File: src/rtl/output_bp_pkg.sv
`default_nettype none
// ============================================================================
// Module      : output_bp_pkg
// Description : Shared types and width helpers for the output-layer backprop
//               sequencer and its update datapath.
//               - bp_state_t : sequencer state encoding
//               - err_width  : width of the signed error term
//               - grad_width : width of the signed gradient
//               - sat_max / sat_min : clamp bounds for a W_W-bit signed weight
//               - addr_width : index width for N entries (minimum 1)
// Revision    : 1.0 - initial release
// ============================================================================
package output_bp_pkg;

    typedef enum logic [2:0] {
        ST_IDLE = 3'd0,
        ST_RD   = 3'd1,
        ST_WR   = 3'd2,
        ST_CLR  = 3'd3,
        ST_FIN  = 3'd4
    } bp_state_t;

    // One extra bit so the difference of two zero-extended values stays signed.
    function automatic int err_width(input int x_w, input int y_w);
        return ((x_w > y_w) ? x_w : y_w) + 1;
    endfunction

    // err * h needs E+H+1 bits with h zero-extended; the factor 2 adds one more.
    function automatic int grad_width(input int e_w, input int h_w);
        return e_w + h_w + 2;
    endfunction

    function automatic int sat_max(input int w_w);
        return (1 << (w_w - 1)) - 1;
    endfunction

    function automatic int sat_min(input int w_w);
        return -(1 << (w_w - 1));
    endfunction

    function automatic int addr_width(input int n);
        return (n > 1) ? $clog2(n) : 1;
    endfunction

endpackage
`default_nettype wire

File: src/rtl/output_bp_update_dp.sv
`default_nettype none
// ============================================================================
// Module      : output_bp_update_dp
// Description : Combinational SGD weight update with signed saturation.
//               w_new = clamp(sext(w) - ((2*err*h) >>> LR_SHIFT))
// Ports       : err_i   in  E_W  signed error term
//               h_i     in  H_W  unsigned activation
//               w_i     in  W_W  signed current weight
//               w_new_o out W_W  clamped updated weight
//               sat_o   out 1    clamp was applied
// Revision    : 1.0 - initial release
// ============================================================================
module output_bp_update_dp
    import output_bp_pkg::*;
#(
    parameter int E_W      = 24,
    parameter int H_W      = 10,
    parameter int W_W      = 8,
    parameter int LR_SHIFT = 4
) (
    input  logic signed [E_W-1:0] err_i,
    input  logic        [H_W-1:0] h_i,
    input  logic signed [W_W-1:0] w_i,
    output logic        [W_W-1:0] w_new_o,
    output logic                  sat_o
);

    localparam int G_W = grad_width(E_W, H_W);
    // One guard bit so sext(w) - delta cannot overflow before clamping.
    localparam int N_W = G_W + 1;
    localparam logic signed [N_W-1:0] C_MAX = N_W'(sat_max(W_W));
    localparam logic signed [N_W-1:0] C_MIN = N_W'(sat_min(W_W));

    logic signed [G_W-1:0] w_err_x;
    logic signed [G_W-1:0] w_h_x;
    logic signed [G_W-1:0] w_grad;
    logic signed [G_W-1:0] w_delta;
    logic signed [N_W-1:0] w_full;

    assign w_err_x = {{(G_W-E_W){err_i[E_W-1]}}, err_i};
    assign w_h_x   = {{(G_W-H_W){1'b0}}, h_i};
    assign w_grad  = (w_err_x * w_h_x) <<< 1;
    // Arithmetic shift gives floor rounding for negative gradients.
    assign w_delta = w_grad >>> LR_SHIFT;
    assign w_full  = {{(N_W-W_W){w_i[W_W-1]}}, w_i} - {w_delta[G_W-1], w_delta};

    always_comb begin
        w_new_o = w_full[W_W-1:0];
        sat_o   = 1'b0;
        if (w_full > C_MAX) begin
            w_new_o = C_MAX[W_W-1:0];
            sat_o   = 1'b1;
        end else if (w_full < C_MIN) begin
            w_new_o = C_MIN[W_W-1:0];
            sat_o   = 1'b1;
        end
    end

endmodule
`default_nettype wire

File: src/rtl/output_backprop_seq.sv
`default_nettype none
// ============================================================================
// Module      : output_backprop_seq
// Description : Sequential SGD update of all N_HIDDEN output-layer weights,
//               one weight per two cycles (read, then write), using an error
//               term latched at start. Also offers a weight-clear sweep.
// Ports       : clk_i, rst_i (async, active-high)
//               start_i / clear_i       : pass requests, sampled in IDLE only
//               target_i, final_i       : error operands, latched on start
//               h_addr_o / h_val_i      : hidden value read port
//               w_addr_o / w_rd_i       : weight read port (same address as write)
//               w_wr_en_o / w_wr_data_o : weight write port
//               busy_o, done_o, sat_o   : status
// Revision    : 1.0 - initial release
// ============================================================================
module output_backprop_seq
    import output_bp_pkg::*;
#(
    parameter int N_HIDDEN = 4,
    parameter int X_W      = 4,
    parameter int Y_W      = 23,
    parameter int H_W      = 10,
    parameter int W_W      = 8,
    parameter int LR_SHIFT = 4
) (
    input  logic                              clk_i,
    input  logic                              rst_i,
    input  logic                              start_i,
    input  logic                              clear_i,
    input  logic [X_W-1:0]                    target_i,
    input  logic [Y_W-1:0]                    final_i,
    output logic [addr_width(N_HIDDEN)-1:0]   h_addr_o,
    input  logic [H_W-1:0]                    h_val_i,
    output logic [addr_width(N_HIDDEN)-1:0]   w_addr_o,
    input  logic [W_W-1:0]                    w_rd_i,
    output logic                              w_wr_en_o,
    output logic [W_W-1:0]                    w_wr_data_o,
    output logic                              busy_o,
    output logic                              done_o,
    output logic                              sat_o
);

    localparam int E_W = err_width(X_W, Y_W);
    localparam int A_W = addr_width(N_HIDDEN);
    localparam logic [A_W-1:0] C_LAST = A_W'(N_HIDDEN - 1);

    bp_state_t             r_state;
    logic [A_W-1:0]        r_k;
    logic signed [E_W-1:0] r_err;
    logic [H_W-1:0]        r_h;
    logic signed [W_W-1:0] r_w;
    logic                  r_sat;

    logic [W_W-1:0]        w_new;
    logic                  w_clamp;

    // Update computed from the operands captured in RD, so the write data in
    // WR does not depend on the register-file read path.
    output_bp_update_dp #(
        .E_W      (E_W),
        .H_W      (H_W),
        .W_W      (W_W),
        .LR_SHIFT (LR_SHIFT)
    ) u_dp (
        .err_i   (r_err),
        .h_i     (r_h),
        .w_i     (r_w),
        .w_new_o (w_new),
        .sat_o   (w_clamp)
    );

    always_ff @(posedge clk_i or posedge rst_i) begin
        if (rst_i) begin
            r_state <= ST_IDLE;
            r_k     <= '0;
            r_err   <= '0;
            r_h     <= '0;
            r_w     <= '0;
            r_sat   <= 1'b0;
        end else begin
            case (r_state)
                ST_IDLE: begin
                    r_k <= '0;
                    if (clear_i) begin
                        r_state <= ST_CLR;
                    end else if (start_i) begin
                        r_err   <= $signed({{(E_W-Y_W){1'b0}}, final_i})
                                 - $signed({{(E_W-X_W){1'b0}}, target_i});
                        r_sat   <= 1'b0;
                        r_state <= ST_RD;
                    end
                end
                ST_RD: begin
                    r_h     <= h_val_i;
                    r_w     <= w_rd_i;
                    r_state <= ST_WR;
                end
                ST_WR: begin
                    if (w_clamp) begin
                        r_sat <= 1'b1;
                    end
                    if (r_k == C_LAST) begin
                        r_state <= ST_FIN;
                    end else begin
                        r_k     <= r_k + 1'b1;
                        r_state <= ST_RD;
                    end
                end
                ST_CLR: begin
                    if (r_k == C_LAST) begin
                        r_state <= ST_FIN;
                    end else begin
                        r_k <= r_k + 1'b1;
                    end
                end
                ST_FIN: begin
                    // k returns to 0 so the address outputs idle at 0.
                    r_k     <= '0;
                    r_state <= ST_IDLE;
                end
                default: begin
                    r_state <= ST_IDLE;
                end
            endcase
        end
    end

    // Outputs are decoded purely from registers; asynchronous reset forces
    // them to 0 immediately.
    assign h_addr_o    = r_k;
    assign w_addr_o    = r_k;
    assign w_wr_en_o   = (r_state == ST_WR) || (r_state == ST_CLR);
    assign w_wr_data_o = (r_state == ST_WR) ? w_new : '0;
    assign busy_o      = (r_state != ST_IDLE);
    assign done_o      = (r_state == ST_FIN);
    assign sat_o       = r_sat;

endmodule
`default_nettype wire

File: config.mk
export PLATFORM = ihp-sg13g2
export DESIGN_NAME = output_backprop_seq
export DESIGN_NICKNAME = d
export VERILOG_FILES = /design/src/rtl/output_bp_pkg.sv /design/src/rtl/output_bp_update_dp.sv /design/src/rtl/output_backprop_seq.sv
export SDC_FILE = /design/constraint.sdc
export NUM_CORES = 1
export LEC_CHECK = 0
export ABC_CLOCK_PERIOD_IN_PS = 5400
export BUFFER_PORTS_ARGS = -buffer_cell sg13g2_buf_2
export CAP_MARGIN = 20
export CORE_ASPECT_RATIO = 0.7
export CORE_MARGIN = 24
export CORE_UTILIZATION = 50
export CTS_CLUSTER_DIAMETER = 50
export DETAILED_ROUTE_END_ITERATION = 8
export MAX_ROUTING_LAYER = Metal4
export PLACE_DENSITY = 0.75
export SYNTH_ARGS = -nofsm -noshare
export SYNTH_HDL_FRONTEND = slang
export SYNTH_HIERARCHICAL = 1
export SYNTH_SLANG_ARGS = --single-unit
File: constraint.sdc
create_clock -name clk_i -period 5.4 [get_ports clk_i]
set_clock_uncertainty 0.2 [all_clocks]
set_input_delay 1.08 -clock clk_i [delete_from_list [all_inputs] [get_ports clk_i]]
set_output_delay 1.08 -clock clk_i [all_outputs]
set_load 0.05 [all_outputs]
Yosys cells after proc, flatten, opt, wreduce, memory -nomap -nowiden
Cells that the tools add are included.
{"block": "op_classes", "addsub": 3, "n_lt_le_gt_ge": 2, "mux": 16, "bitwise_logic": 1, "n_mul": 1, "reduce_logical": 11, "eq_ne": 11}
{"cell": "greater-than comparator 37 x 8 -> 1 bit, second input constant", "n": 1}
{"cell": "< comparator 37 x 8 -> 1 bit, second input constant", "n": 1}
{"cell": "multiplier 24 x 11 -> 35 bit", "n": 1}
{"cell": "subtractor 8 x 32 -> 33 bit", "n": 1}
{"cell": "two-way mux 8 bit", "n": 3}
{"cell": "subtractor 23 x 4 -> 24 bit", "n": 1}
{"cell": "two-way mux 3 bit", "n": 4}
{"cell": "one-hot mux 3 bit (4 select lines)", "n": 1}
{"cell": "inequality test 2 bit, second input constant", "n": 4}
{"cell": "equality test 3 x 2 -> 1 bit, second input constant", "n": 2}
{"cell": "two-way mux 1 bit", "n": 5}
{"cell": "one-hot mux 2 bit (2 select lines)", "n": 1}
{"cell": "AND reduction 2 bit", "n": 2}
{"cell": "AND reduction 4 bit", "n": 1}
{"cell": "nonzero test 2 bit", "n": 2}
{"cell": "OR reduction 2 bit", "n": 2}
{"cell": "equality test 3 x 1 -> 1 bit, second input constant", "n": 1}
{"cell": "equality test 3 bit, second input constant", "n": 1}
{"cell": "zero test 3 bit", "n": 1}
{"cell": "inequality test 3 bit, second input constant", "n": 1}
{"cell": "AND reduction 3 bit", "n": 1}
{"cell": "nonzero test 3 bit", "n": 1}
{"cell": "adder 2 x 1 -> 2 bit, second input constant", "n": 1}
{"cell": "equality test 2 bit, second input constant", "n": 1}
{"cell": "other kinds (5)", "n": 5}
{"block": "totals", "word_cells": 51, "ff_bits": 48, "output_inout_bits": 16, "in_bits": 49}

Depth between registers and ports, before layout
Gate-level depths: netlist of run 1.
{"block": "depth", "ltp_word": 7, "ltp_mapped": 41, "depth_no_buf": 29}

Cells and area by module
The synthesis of run 1 kept the hierarchy.
{"mod": "output_bp_update_dp", "cells_per_inst": 2636, "seq_area_each_um2": 0.0, "area_per_inst_um2": 26840.4, "n_inst": 1}
{"mod": "output_backprop_seq", "cells_per_inst": 245, "seq_area_each_um2": 2351.5, "area_per_inst_um2": 4392.6, "n_inst": 1}

Worst setup path after synthesis of run 1
OpenSTA, ideal clock, no wires.
{"block": "synth_timing", "path_type": "flip-flop to output port", "startpoint": "reg r_h[6]", "endpoint": "out w_wr_data_o[6]", "slack_ps": -401, "path_buffers": 6, "t_arrival_ps": 4521, "path_stages_with_launch": 35, "required_time_ps": 4120, "cell_sequence": "dfrbpq_1 > buf_8 > buf_16 > buf_16 > a22oi_1 > o21ai_1 > xnor2_1 > xnor2_1 > xor2_1 > xnor2_1 > xnor2_1 > mux2_1 > nor4_2 > xnor2_1 > a21oi_2 > and4_1 > buf_4 > o21ai_1 > and4_1 > buf_2 > a221oi_1 > o21ai_1 > and3_1 > a21o_1 > a221oi_1 > nor2_1 > o21ai_1 > xnor2_1 > mux2_1 > xor2_1 > nor4_2 > nor2b_2 > buf_4 > o21ai_1 > and2_1"}
{"block": "synth_via", "elab_chain_cells": 6, "word_cells_on_any_way": 7, "classes_between": "add/sub (1); mul (1); order compare (2); mux (3)"}
{"item": "from (decl)", "line": "output_backprop_seq.sv:50", "source": "logic [H_W-1:0] r_h;"}
{"item": "from (signal assigned)", "line": "output_backprop_seq.sv:94", "source": "r_h <= h_val_i;"}
{"item": "multiplier 24 x 11 -> 35 bit *", "line": "output_bp_update_dp.sv:42", "source": "assign w_grad = (w_err_x * w_h_x) <<< 1;"}
{"item": "subtractor 8 x 32 -> 33 bit *", "line": "output_bp_update_dp.sv:45", "source": "assign w_full = {{(N_W-W_W){w_i[W_W-1]}}, w_i} - {w_delta[G_W-1], w_delta};"}
{"item": "< comparator 37 x 8 -> 1 bit", "line": "output_bp_update_dp.sv:53", "source": "end else if (w_full < C_MIN) begin"}
{"item": "two-way mux 8 bit", "line": "output_bp_update_dp.sv:53"}
{"item": "two-way mux 8 bit *", "line": "output_bp_update_dp.sv:50", "source": "if (w_full > C_MAX) begin"}
{"item": "net w_new[6]", "line": "output_backprop_seq.sv:54", "source": "logic [W_W-1:0] w_new;"}
{"item": "two-way mux 8 bit *", "line": "output_backprop_seq.sv:133", "source": "assign w_wr_data_o = (r_state == ST_WR) ? w_new : '0;"}
{"item": "to (decl)", "line": "output_backprop_seq.sv:37", "source": "output logic [W_W-1:0] w_wr_data_o,"}
Mark *: on every way through the listed nets, which the timed path passes. The rest lies on a longest branch.

Worst setup path in the final report of run 1
Same ends and word-level chain as after synthesis.

==> impl_metrics.toml, run 1 <==
[status]
outcome = "complete, but fails checks"
violations = "setup timing"

[place]
place_hpwl_um = 71600
dpl_cell_area_sq_um = 38500
port_buffers = 64
gp_congestion = 0.630

[critical_path]
worstSetupPathType = "flip-flop to primary output"
worstPathMaxFanout = 7
start_kind = "flip-flop"
crit_path_start = "r_h[6]$_DFFE_PP0P_"
critPathMaxStageDelay_ps = 250
critPathCaptureType = "primary output"
critPathRequiredTime_ps = 4120
timing.rr.start = "r_h[6]$_DFFE_PP0P_"
crit_path_top_delay_cell = "dfrbpq_2"
r2r_cells = 37
crit_top_cell = "xnor2_1"
cp.arrival_ps = 5290

[sta]
worst_pin_slew_ps = 448
relSlewSlack_pct = 82.2
fin_ws_ps = -1170
setup-tns-final_ps = -9010
period_share_pct = 122
fmax_mhz = 152
drv_fanout = 0
setup_violations = 8
fin_hold_ws_ps = 126
final-hold-violation-count = 0
fin_crit_ps = 6570
maxSlewViolCount = 0
rsz0062_at_grt = "yes"

[final_layout]
n_antenna_cell = 0
final_util_pct = 66.8
nNetsFinal = 4050
drive_gt1_share_pct = 10.4
n_fill_cell = 3027
design_area_sq_um = 40700
area.growth.synth_to_final_pct = 30.4

[routing]
routed_wl_um = 92400
drt-metal2-wl_um = 44200
wl_metal3_um = 36300
via_per_inst = 6.35
via_count = 25400
drt.antenna.violating_nets = 0
wire_per_inst_um = 23.1
wl_metal4_um = 11900
drtIter0Drc = 2246
firstDrtPassIters = 5
drc_errors = 0
highest_layer = "Metal4"

[worst_hold_path]
hold_path.class = "flip-flop to flip-flop"
min_from = "h_addr_o[1]$_DFFE_PP0P_"
holdPathStages = 2

[clocking]
numCtsBuffers = 9
clock-root-buffer = "buf_16"
cts_tree = "done"
cts_hold_buf = 0
clock-sinks = 48
clk_pin_slew_ps = 30
clockBufferDepth = 2
worstSkewPairLatency_ps = 170
cts_max_level = 3

[floorplanning]
tap_cells = 0
rows = 54
fp.coreArea_sq_um = 60900
die_height_um = 257
die_w_um = 347
start_util_pct = 51.3
dieArea_sq_um = 89200
ios = 65

[global_route]
grt_max_degree = 9
first_global_vias = 22600
grt.total_usage_pct = 17.3
grt_pass1_wl_um = 140000
grt-ovfl-total = 0
grt_antenna_before_repair = 0

[logic_synthesis]
avgSynthCellArea_sq_um = 10.8
yosys-top-cells-count = "nand2_1, xnor2_1, o21ai_1"
yosys.cell_types.count = 39
synthesis.nets = 2930
synth_warnings = 4
synthTopCellsByArea = "xnor2_1, nand2_1, o21ai_1"
syn_area_sq_um = 31200
synth_flop_cell = "dfrbpq_1"
synth-seq-area-share_pct = 7.53
yosysTopAreaCell = "xnor2_1"
synth_cells = 2881
yosysMostFrequentCell = "nand2_1"
synth_top_area_share_pct = 14.8
synth_seq_cells = 48

[flow_run]
maxCapViolCount = 0
-- worst paths after layout --
kind / to / slack, ps
setup / recovery: w_wr_data_o[6] / -1170
hold / removal: h_addr_o[1]$_DFFE_PP0P_ / 130
setup reg to reg: sat_o$_DFFE_PP0P_ / 60
hold reg to reg: h_addr_o[1]$_DFFE_PP0P_ / 130
max in group asynchronous: r_err[10]$_DFFE_PP0P_ / 3190
min in group asynchronous: r_err[0]$_DFFE_PP0P_ / 1200
-- metrics by stage --
step | std cells | setup slack [ps]
after detailed placement | 3856 | -1000
final | 4006 | -1170
after floorplan | 2881 | -262
after CTS | 3942 | -863
after global placement | 3856 | -680
after global routing | 4006 | -1480
-- routing by layer --
layer / vias to the layer above / track usage [%]
Metal5: - / -
Metal4: 0 / 1.06
Metal3: 2127 / 18.0
Metal2: 11300 / 32.7
Metal1: 12000 / -
-- cells by family after synthesis --
logic type                share of synthesized area, %
xor gates and xnor gates                          20.9
DFF                                               7.53
muxes                                             2.56
buffers and inverters                             11.9
AOI/OAI and AO/OA                                 21.1
and+or+nand+nor                                   36.1
-- flip-flops by register name (all words and copies together) (netlist names) --
signal	count
r_state	3
h_addr_o	2
r_w	8
r_h	10
r_err	24
sat_o	1
-- area by class of cell --
class                   instances  area, sq um  share of cell area [%]
clock buffers                  16          459                    1.13
repair buffers               1440        12000                    29.6
flip-flops and latches         48         2380                    5.85
multi-input cells            2426        25400                    62.4
inverters                      76          417                    1.02
-- cell usage in the layout, fill, tap and decap left out, types with 9 or more instances in the layout --
cell type	Yosys	routed
a21o_1	56	54
a21oi_1	156	152
a21oi_2	8	12
a221oi_1	47	47
a22oi_1	98	98
and2_1	91	84
and3_1	16	14
and4_1	31	29
buf_1	198	1143
buf_16	4	9
buf_2	81	221
buf_4	21	18
buf_8	27	65
dfrbpq_1	48	31
dfrbpq_2	0	17
inv_1	75	74
mux2_1	44	44
nand2_1	421	411
nand2_2	6	16
nand2b_1	65	65
nand3_1	75	75
nand3b_1	15	15
nand4_1	96	96
nor2_1	213	209
nor2b_1	43	41
nor3_1	84	75
nor3_2	2	11
nor4_1	22	14
nor4_2	10	18
o21ai_1	284	284
or2_1	58	58
or3_1	20	20
xnor2_1	318	318
xor2_1	132	132
-- critical path: cells and delay by family (launching register included) --
| kind | cells | cell delay (ps) |
|---|---|---|
| buffers and inverters | 8 | 800 |
| flip-flops | 1 | 250 |
| XOR/XNOR | 9 | 1640 |
| AND/OR/NAND/NOR | 7 | 820 |
| AO/OA/AOI/OAI | 11 | 1430 |
| multiplexers | 1 | 160 |
-- what timing repair did --
item                                    4_1_cts  5_1_grt
endpoints found under the setup margin        8        9
pin swaps                                    86      115
gates cloned                                  0        0
setup buffers                                72       64
resized for setup                            79       63
Power of run 1 is not shown: default switching activity piles up to over one toggle a cycle in this logic, so the estimate is an artifact.
==> run 2, diff against run 1 <==
==> constraint.sdc (replaced) <==
create_clock -name clk_i -period 5.4 [get_ports clk_i]
set_clock_uncertainty 0.2 [all_clocks]
set_input_delay 0.54 -clock clk_i [delete_from_list [all_inputs] [get_ports clk_i]]
set_output_delay 0.54 -clock clk_i [all_outputs]
set_load 0.05 [all_outputs]
==> impl_metrics.toml, run 2 (synthesized netlist as in run 1, its figures left out) <==
[status]
outcome = "complete, but fails checks"
violations = "setup timing"

[clocking]
cts_hold_buf = 0
clockBufferDepth = 2
clock-root-buffer = "buf_16"
cts_max_level = 3
cts_tree = "done"
clock-sinks = 48
numCtsBuffers = 9
clk_pin_slew_ps = 30
worstSkewPairLatency_ps = 170

[final_layout]
final_util_pct = 67.3
drive_gt1_share_pct = 11.3
registers.top_by_ff_count = "r_err"
nNetsFinal = 4053
design_area_sq_um = 41000
final_common_cell = "buf_1"
largest_reg_flops = 24
area.growth.synth_to_final_pct = 31.4
mostFrequentLayoutCells = "buf_1, nand2_1, xnor2_1"
reg_top3 = "r_err (24), r_h (10), r_w (8)"
n_antenna_cell = 0

[floorplanning]
die_height_um = 257
tap_cells = 0
start_util_pct = 51.3
die_w_um = 347
ios = 65
rows = 54
fp.coreArea_sq_um = 60900
dieArea_sq_um = 89200

[critical_path]
start_kind = "flip-flop"
cp.arrival_ps = 5380
critPathMaxStageDelay_ps = 230
timing.rr.start = "r_h[2]$_DFFE_PP0P_"
critPathRequiredTime_ps = 4660
worstSetupPathType = "flip-flop to primary output"
worstPathMaxFanout = 7
crit_path_top_delay_cell = "nor4_2"
r2r-end = "sat_o$_DFFE_PP0P_"
regToRegSetupSlack_ps = -70
critPathCaptureType = "primary output"
crit_top_cell = "buf_2"
r2r_cells = 42

[routing]
routed_wl_um = 95200
firstDrtPassIters = 5
via_per_inst = 6.47
wire_per_inst_um = 23.8
drt.antenna.violating_nets = 0
via_count = 25900
drc_errors = 0
drtIter0Drc = 2524

[global_route]
grt_use_metal2_pct = 34.8
grt_use_metal3_pct = 17.7
first_global_vias = 23300
grt-ovfl-total = 0
grt_pass1_wl_um = 148000
grtUsagemetal4_pct = 2.39
grt_max_degree = 9
grt.busiest_layer = "Metal2"
grt_antenna_before_repair = 0
grt.total_usage_pct = 18.2

[sta]
rsz0062_at_grt = "yes"
setup_violations = 9
worst_pin_slew_ps = 403
final-hold-violation-count = 0
period_share_pct = 113
maxSlewViolCount = 0
fmax_mhz = 163
fin_ws_ps = -725
drv_fanout = 0
relSlewSlack_pct = 83.9
fin_crit_ps = 6120

[place]
place_hpwl_um = 70400
port_buffers = 64
dpl_cell_area_sq_um = 37500
gp_congestion = 0.652

[worst_hold_path]
min_to = "r_w[2]$_DFFE_PP0P_"
min_from = "r_w[2]$_DFFE_PP0P_"
holdPathStages = 1
hold_path.class = "flip-flop to flip-flop"

[flow_run]
maxCapViolCount = 0
## run 2: cell count changes in the layout (fill, tap and decap cells not counted), moves of 4 or more
cell	before	now
a21oi_1	152	136
a21oi_2	12	28
buf_2	221	207
nand2_1	411	395
nand2_2	16	32
nor2_1	209	199
buf_1	1143	1147
nor2_2	7	17
## run 2: worst max-delay path by stage
stage                           endpoint  depth (start not counted)            startpoint  slack [ps]
after floorplan           w_wr_data_o[6]                         34    r_h[6]$_DFFE_PP0P_         140
after global placement    w_wr_data_o[6]                         34  r_err[3]$_DFFE_PP0P_        -410
after detailed placement  w_wr_data_o[5]                         35  r_err[1]$_DFFE_PP0P_        -620
after CTS                 w_wr_data_o[5]                         40  r_err[3]$_DFFE_PP0P_        -330
after global routing      w_wr_data_o[1]                         40  r_err[1]$_DFFE_PP0P_       -1030
final                     w_wr_data_o[1]                         42    r_h[2]$_DFFE_PP0P_        -720
## run 2: worst max-delay path, delay by kind of cell, from the launching register on
kind / cells / cell delay (ps)
XOR/XNOR: 6 / 860
flip-flops: 1 / 200
buffers and inverters: 16 / 1660
AND/OR/NAND/NOR: 12 / 1560
AO/OA/AOI/OAI: 8 / 900
## run 2: repair_timing
action | CTS | global route
gates resized for setup | 172 | 37
setup buffers | 221 | 56
cloned | 0 | 0
pin swaps | 239 | 93
endpoints found under the setup margin | 9 | 9
## run 2: per-layer routing
layer,up-vias,routed length (um)
Metal5,-,0
Metal4,0,14500
Metal3,2368,36100
Metal2,11500,44600
Metal1,12000,-
## run 2: per-stage QoR
step                hold WS (ps)  setup TNS (ps)  worst slack, ps  cells
floorplan                   60.3               0              139   2881
global placement             102           -2840             -411   3718
detailed placement           113           -4570             -617   3718
CTS                          123           -2330             -330   3946
global route                 136           -8040            -1030   4002
finish                       126           -5270             -725   4002
## run 2: cell type report
| class | count | area [sq um] |
|---|---|---|
| flip-flops and latches | 48 | 2390 |
| clock buffers | 9 | 408 |
| multi-input cells | 2426 | 25600 |
| fillers | 2939 | 19900 |
| inverters | 76 | 417 |
| repair buffers | 1443 | 12200 |
Power of run 2 is left out for the same reason.
==> run 3, diff against run 2 <==
--- a/config.mk
+++ b/config.mk
@@ -7,3 +7,4 @@
 export LEC_CHECK = 0
-export ABC_CLOCK_PERIOD_IN_PS = 5400
+export ABC_AREA = 1
+export ABC_CLOCK_PERIOD_IN_PS = 6700
 export BUFFER_PORTS_ARGS = -buffer_cell sg13g2_buf_2
@@ -16,3 +17,3 @@
 export MAX_ROUTING_LAYER = Metal4
-export PLACE_DENSITY = 0.75
+export PLACE_DENSITY = 0.73
 export SYNTH_ARGS = -nofsm -noshare
==> constraint.sdc (replaced) <==
create_clock -name clk_i -period 6.7 [get_ports clk_i]
set_clock_uncertainty 0.2 [all_clocks]
set_input_delay 0.67 -clock clk_i [delete_from_list [all_inputs] [get_ports clk_i]]
set_output_delay 0.67 -clock clk_i [all_outputs]
set_load 0.1 [all_outputs]
==> impl_metrics.toml, run 3 <==
[status]
outcome = "finished clean"

[logic_synthesis]
yosys.cell_types.count = 34
synth-seq-area-share_pct = 9.62
yosysTopAreaCell = "nand2_1"
synth_cells = 2338
synthesis.nets = 2387
synth_seq_cells = 48
synth_flop_cell = "dfrbpq_1"
yosys-top-cells-count = "nand2_1, inv_1, xor2_1"
synth_warnings = 4
yosysMostFrequentCell = "nand2_1"
synth_top_area_share_pct = 15.1
avgSynthCellArea_sq_um = 10.5
syn_area_sq_um = 24400
synthTopCellsByArea = "nand2_1, xor2_1, xnor2_1"

[routing]
via_count = 13700
routed_wl_um = 46500
drc_errors = 0
wire_per_inst_um = 19.3
via_per_inst = 5.68
firstDrtPassIters = 5
drt.antenna.violating_nets = 0
drtIter0Drc = 611

[place]
port_buffers = 64
post-place-cells = 2396
dp_slack_ps = 498
gp_congestion = 0.614
place_hpwl_um = 40500

[final_layout]
nNetsFinal = 2465
mostFrequentLayoutCells = "nand2_1, inv_1, xor2_1"
fin_cells = 2414
n_fill_cell = 2914
area.growth.synth_to_final_pct = 1.25
drive_gt1_share_pct = 9.24
largest_reg_flops = 24
n_antenna_cell = 0
reg_top3 = "r_err (24), r_h (10), r_w (8)"
final_common_cell = "nand2_1"
registers.top_by_ff_count = "r_err"

[sta]
fin_ws_ps = 563
period_share_pct = 91.6
maxSlewViolCount = 0
drv_fanout = 0
fmax_mhz = 163
fin_crit_ps = 6140
setup-tns-final_ps = 0
worst_pin_slew_ps = 516
final-hold-violation-count = 0
relSlewSlack_pct = 79.4
setup_violations = 0

[floorplanning]
ios = 65
die_height_um = 233
tap_cells = 0
fp.coreArea_sq_um = 47900
dieArea_sq_um = 72800
start_util_pct = 51.0
die_w_um = 312
rows = 48

[critical_path]
critPathMaxStageDelay_ps = 220
cp_top_family = "simple AND/OR/NAND/NOR gates"
crit_buf_inv = 5
cp.arrival_ps = 5270
crit_path_top_delay_cell = "dfrbpq_1"
worstPathMaxFanout = 8
critPathCaptureType = "primary output"
start_kind = "flip-flop"
critPathRequiredTime_ps = 5830
worstSetupPathType = "flip-flop to primary output"

[clocking]
cts_hold_buf = 0
worstSkewPairLatency_ps = 180
cts_tree = "done"
clockBufferDepth = 2
clk_pin_slew_ps = 40
clock-sinks = 48
clock-root-buffer = "buf_8"
numCtsBuffers = 9
cts_max_level = 3

[global_route]
grt-ovfl-total = 0
grt.total_usage_pct = 11.4
grt_pass1_wl_um = 75900
first_global_vias = 14100
grt_max_degree = 9
grt_antenna_before_repair = 0

[flow_run]
maxCapViolCount = 0

[worst_hold_path]
hold_path.class = "flip-flop to flip-flop"
run 3: area by class of cell:
type | count | area (sq um) | share of cell area [%]
Multi-Input combinational cell | 1943 | 19400 | 78.5
Clock buffer | 9 | 212 | 0.858
Timing Repair Buffer | 157 | 1320 | 5.35
Inverter | 257 | 1430 | 5.78
Sequential cell | 48 | 2350 | 9.51
run 3: worst paths after layout:
kind                       slack (ps)  cells after the start                from                endpoint
max in group asynchronous        4890                      5               rst_i      r_w[7]$_DFFE_PP0P_
min                               100                      2   sat_o$_DFFE_PP0P_       sat_o$_DFFE_PP0P_
max reg2reg                      1330                     54  r_h[6]$_DFFE_PP0P_       sat_o$_DFFE_PP0P_
min in group asynchronous         560                      2               rst_i  r_state[0]$_DFFE_PP0P_
min reg2reg                       100                      2   sat_o$_DFFE_PP0P_       sat_o$_DFFE_PP0P_
max                               560                     53  r_h[6]$_DFFE_PP0P_          w_wr_data_o[2]
run 3: kinds of logic (layout without fill, tap and decap cells):
family                 after synthesis  after routing  synth area share, %
AND/OR/NAND/NOR                   1201           1201                 40.5
XOR/XNOR                           430            430                 25.5
buffers and inverters              347            423                 10.9
AO/OA/AOI/OAI                      294            294                 12.1
flip-flops                          48             48                 9.62
multiplexers                        18             18                 1.34
run 3: worst reg2reg max path: cells and delay by family (launching register included):
kind                      cells  stage delay (ps)
xor gates and xnor gates      7             1100
and+or+nand+nor              38             2880
buffers and inverters         8              740
AOI/OAI and AO/OA             1              100
DFF                           1              220
run 3: metrics by stage:
stage               hold slack [ps]  area [sq um]  util (%)
detailed placement             83.2         24400      50.9
floorplan                      65.7         24400         -
finish                         96.4         24800      51.7
CTS                            96.8         24600      51.4
global placement               84.7         24400      50.9
global route                    124         24800      51.7
run 3: layer usage:
metal | routed length (um) | up-vias | track usage (%)
Metal4 | 973 | 0 | 0
Metal3 | 24900 | 243 | 16.5
Metal1 | - | 7411 | -
Metal2 | 20600 | 6064 | 16.4
Metal5 | 0 | - | -
run 3: what timing repair did:
item                                    CTS  global route
setup buffers                             0             9
endpoints found under the setup margin    0             7
resized for setup                         0            15
Power of run 3 is left out for the same reason.
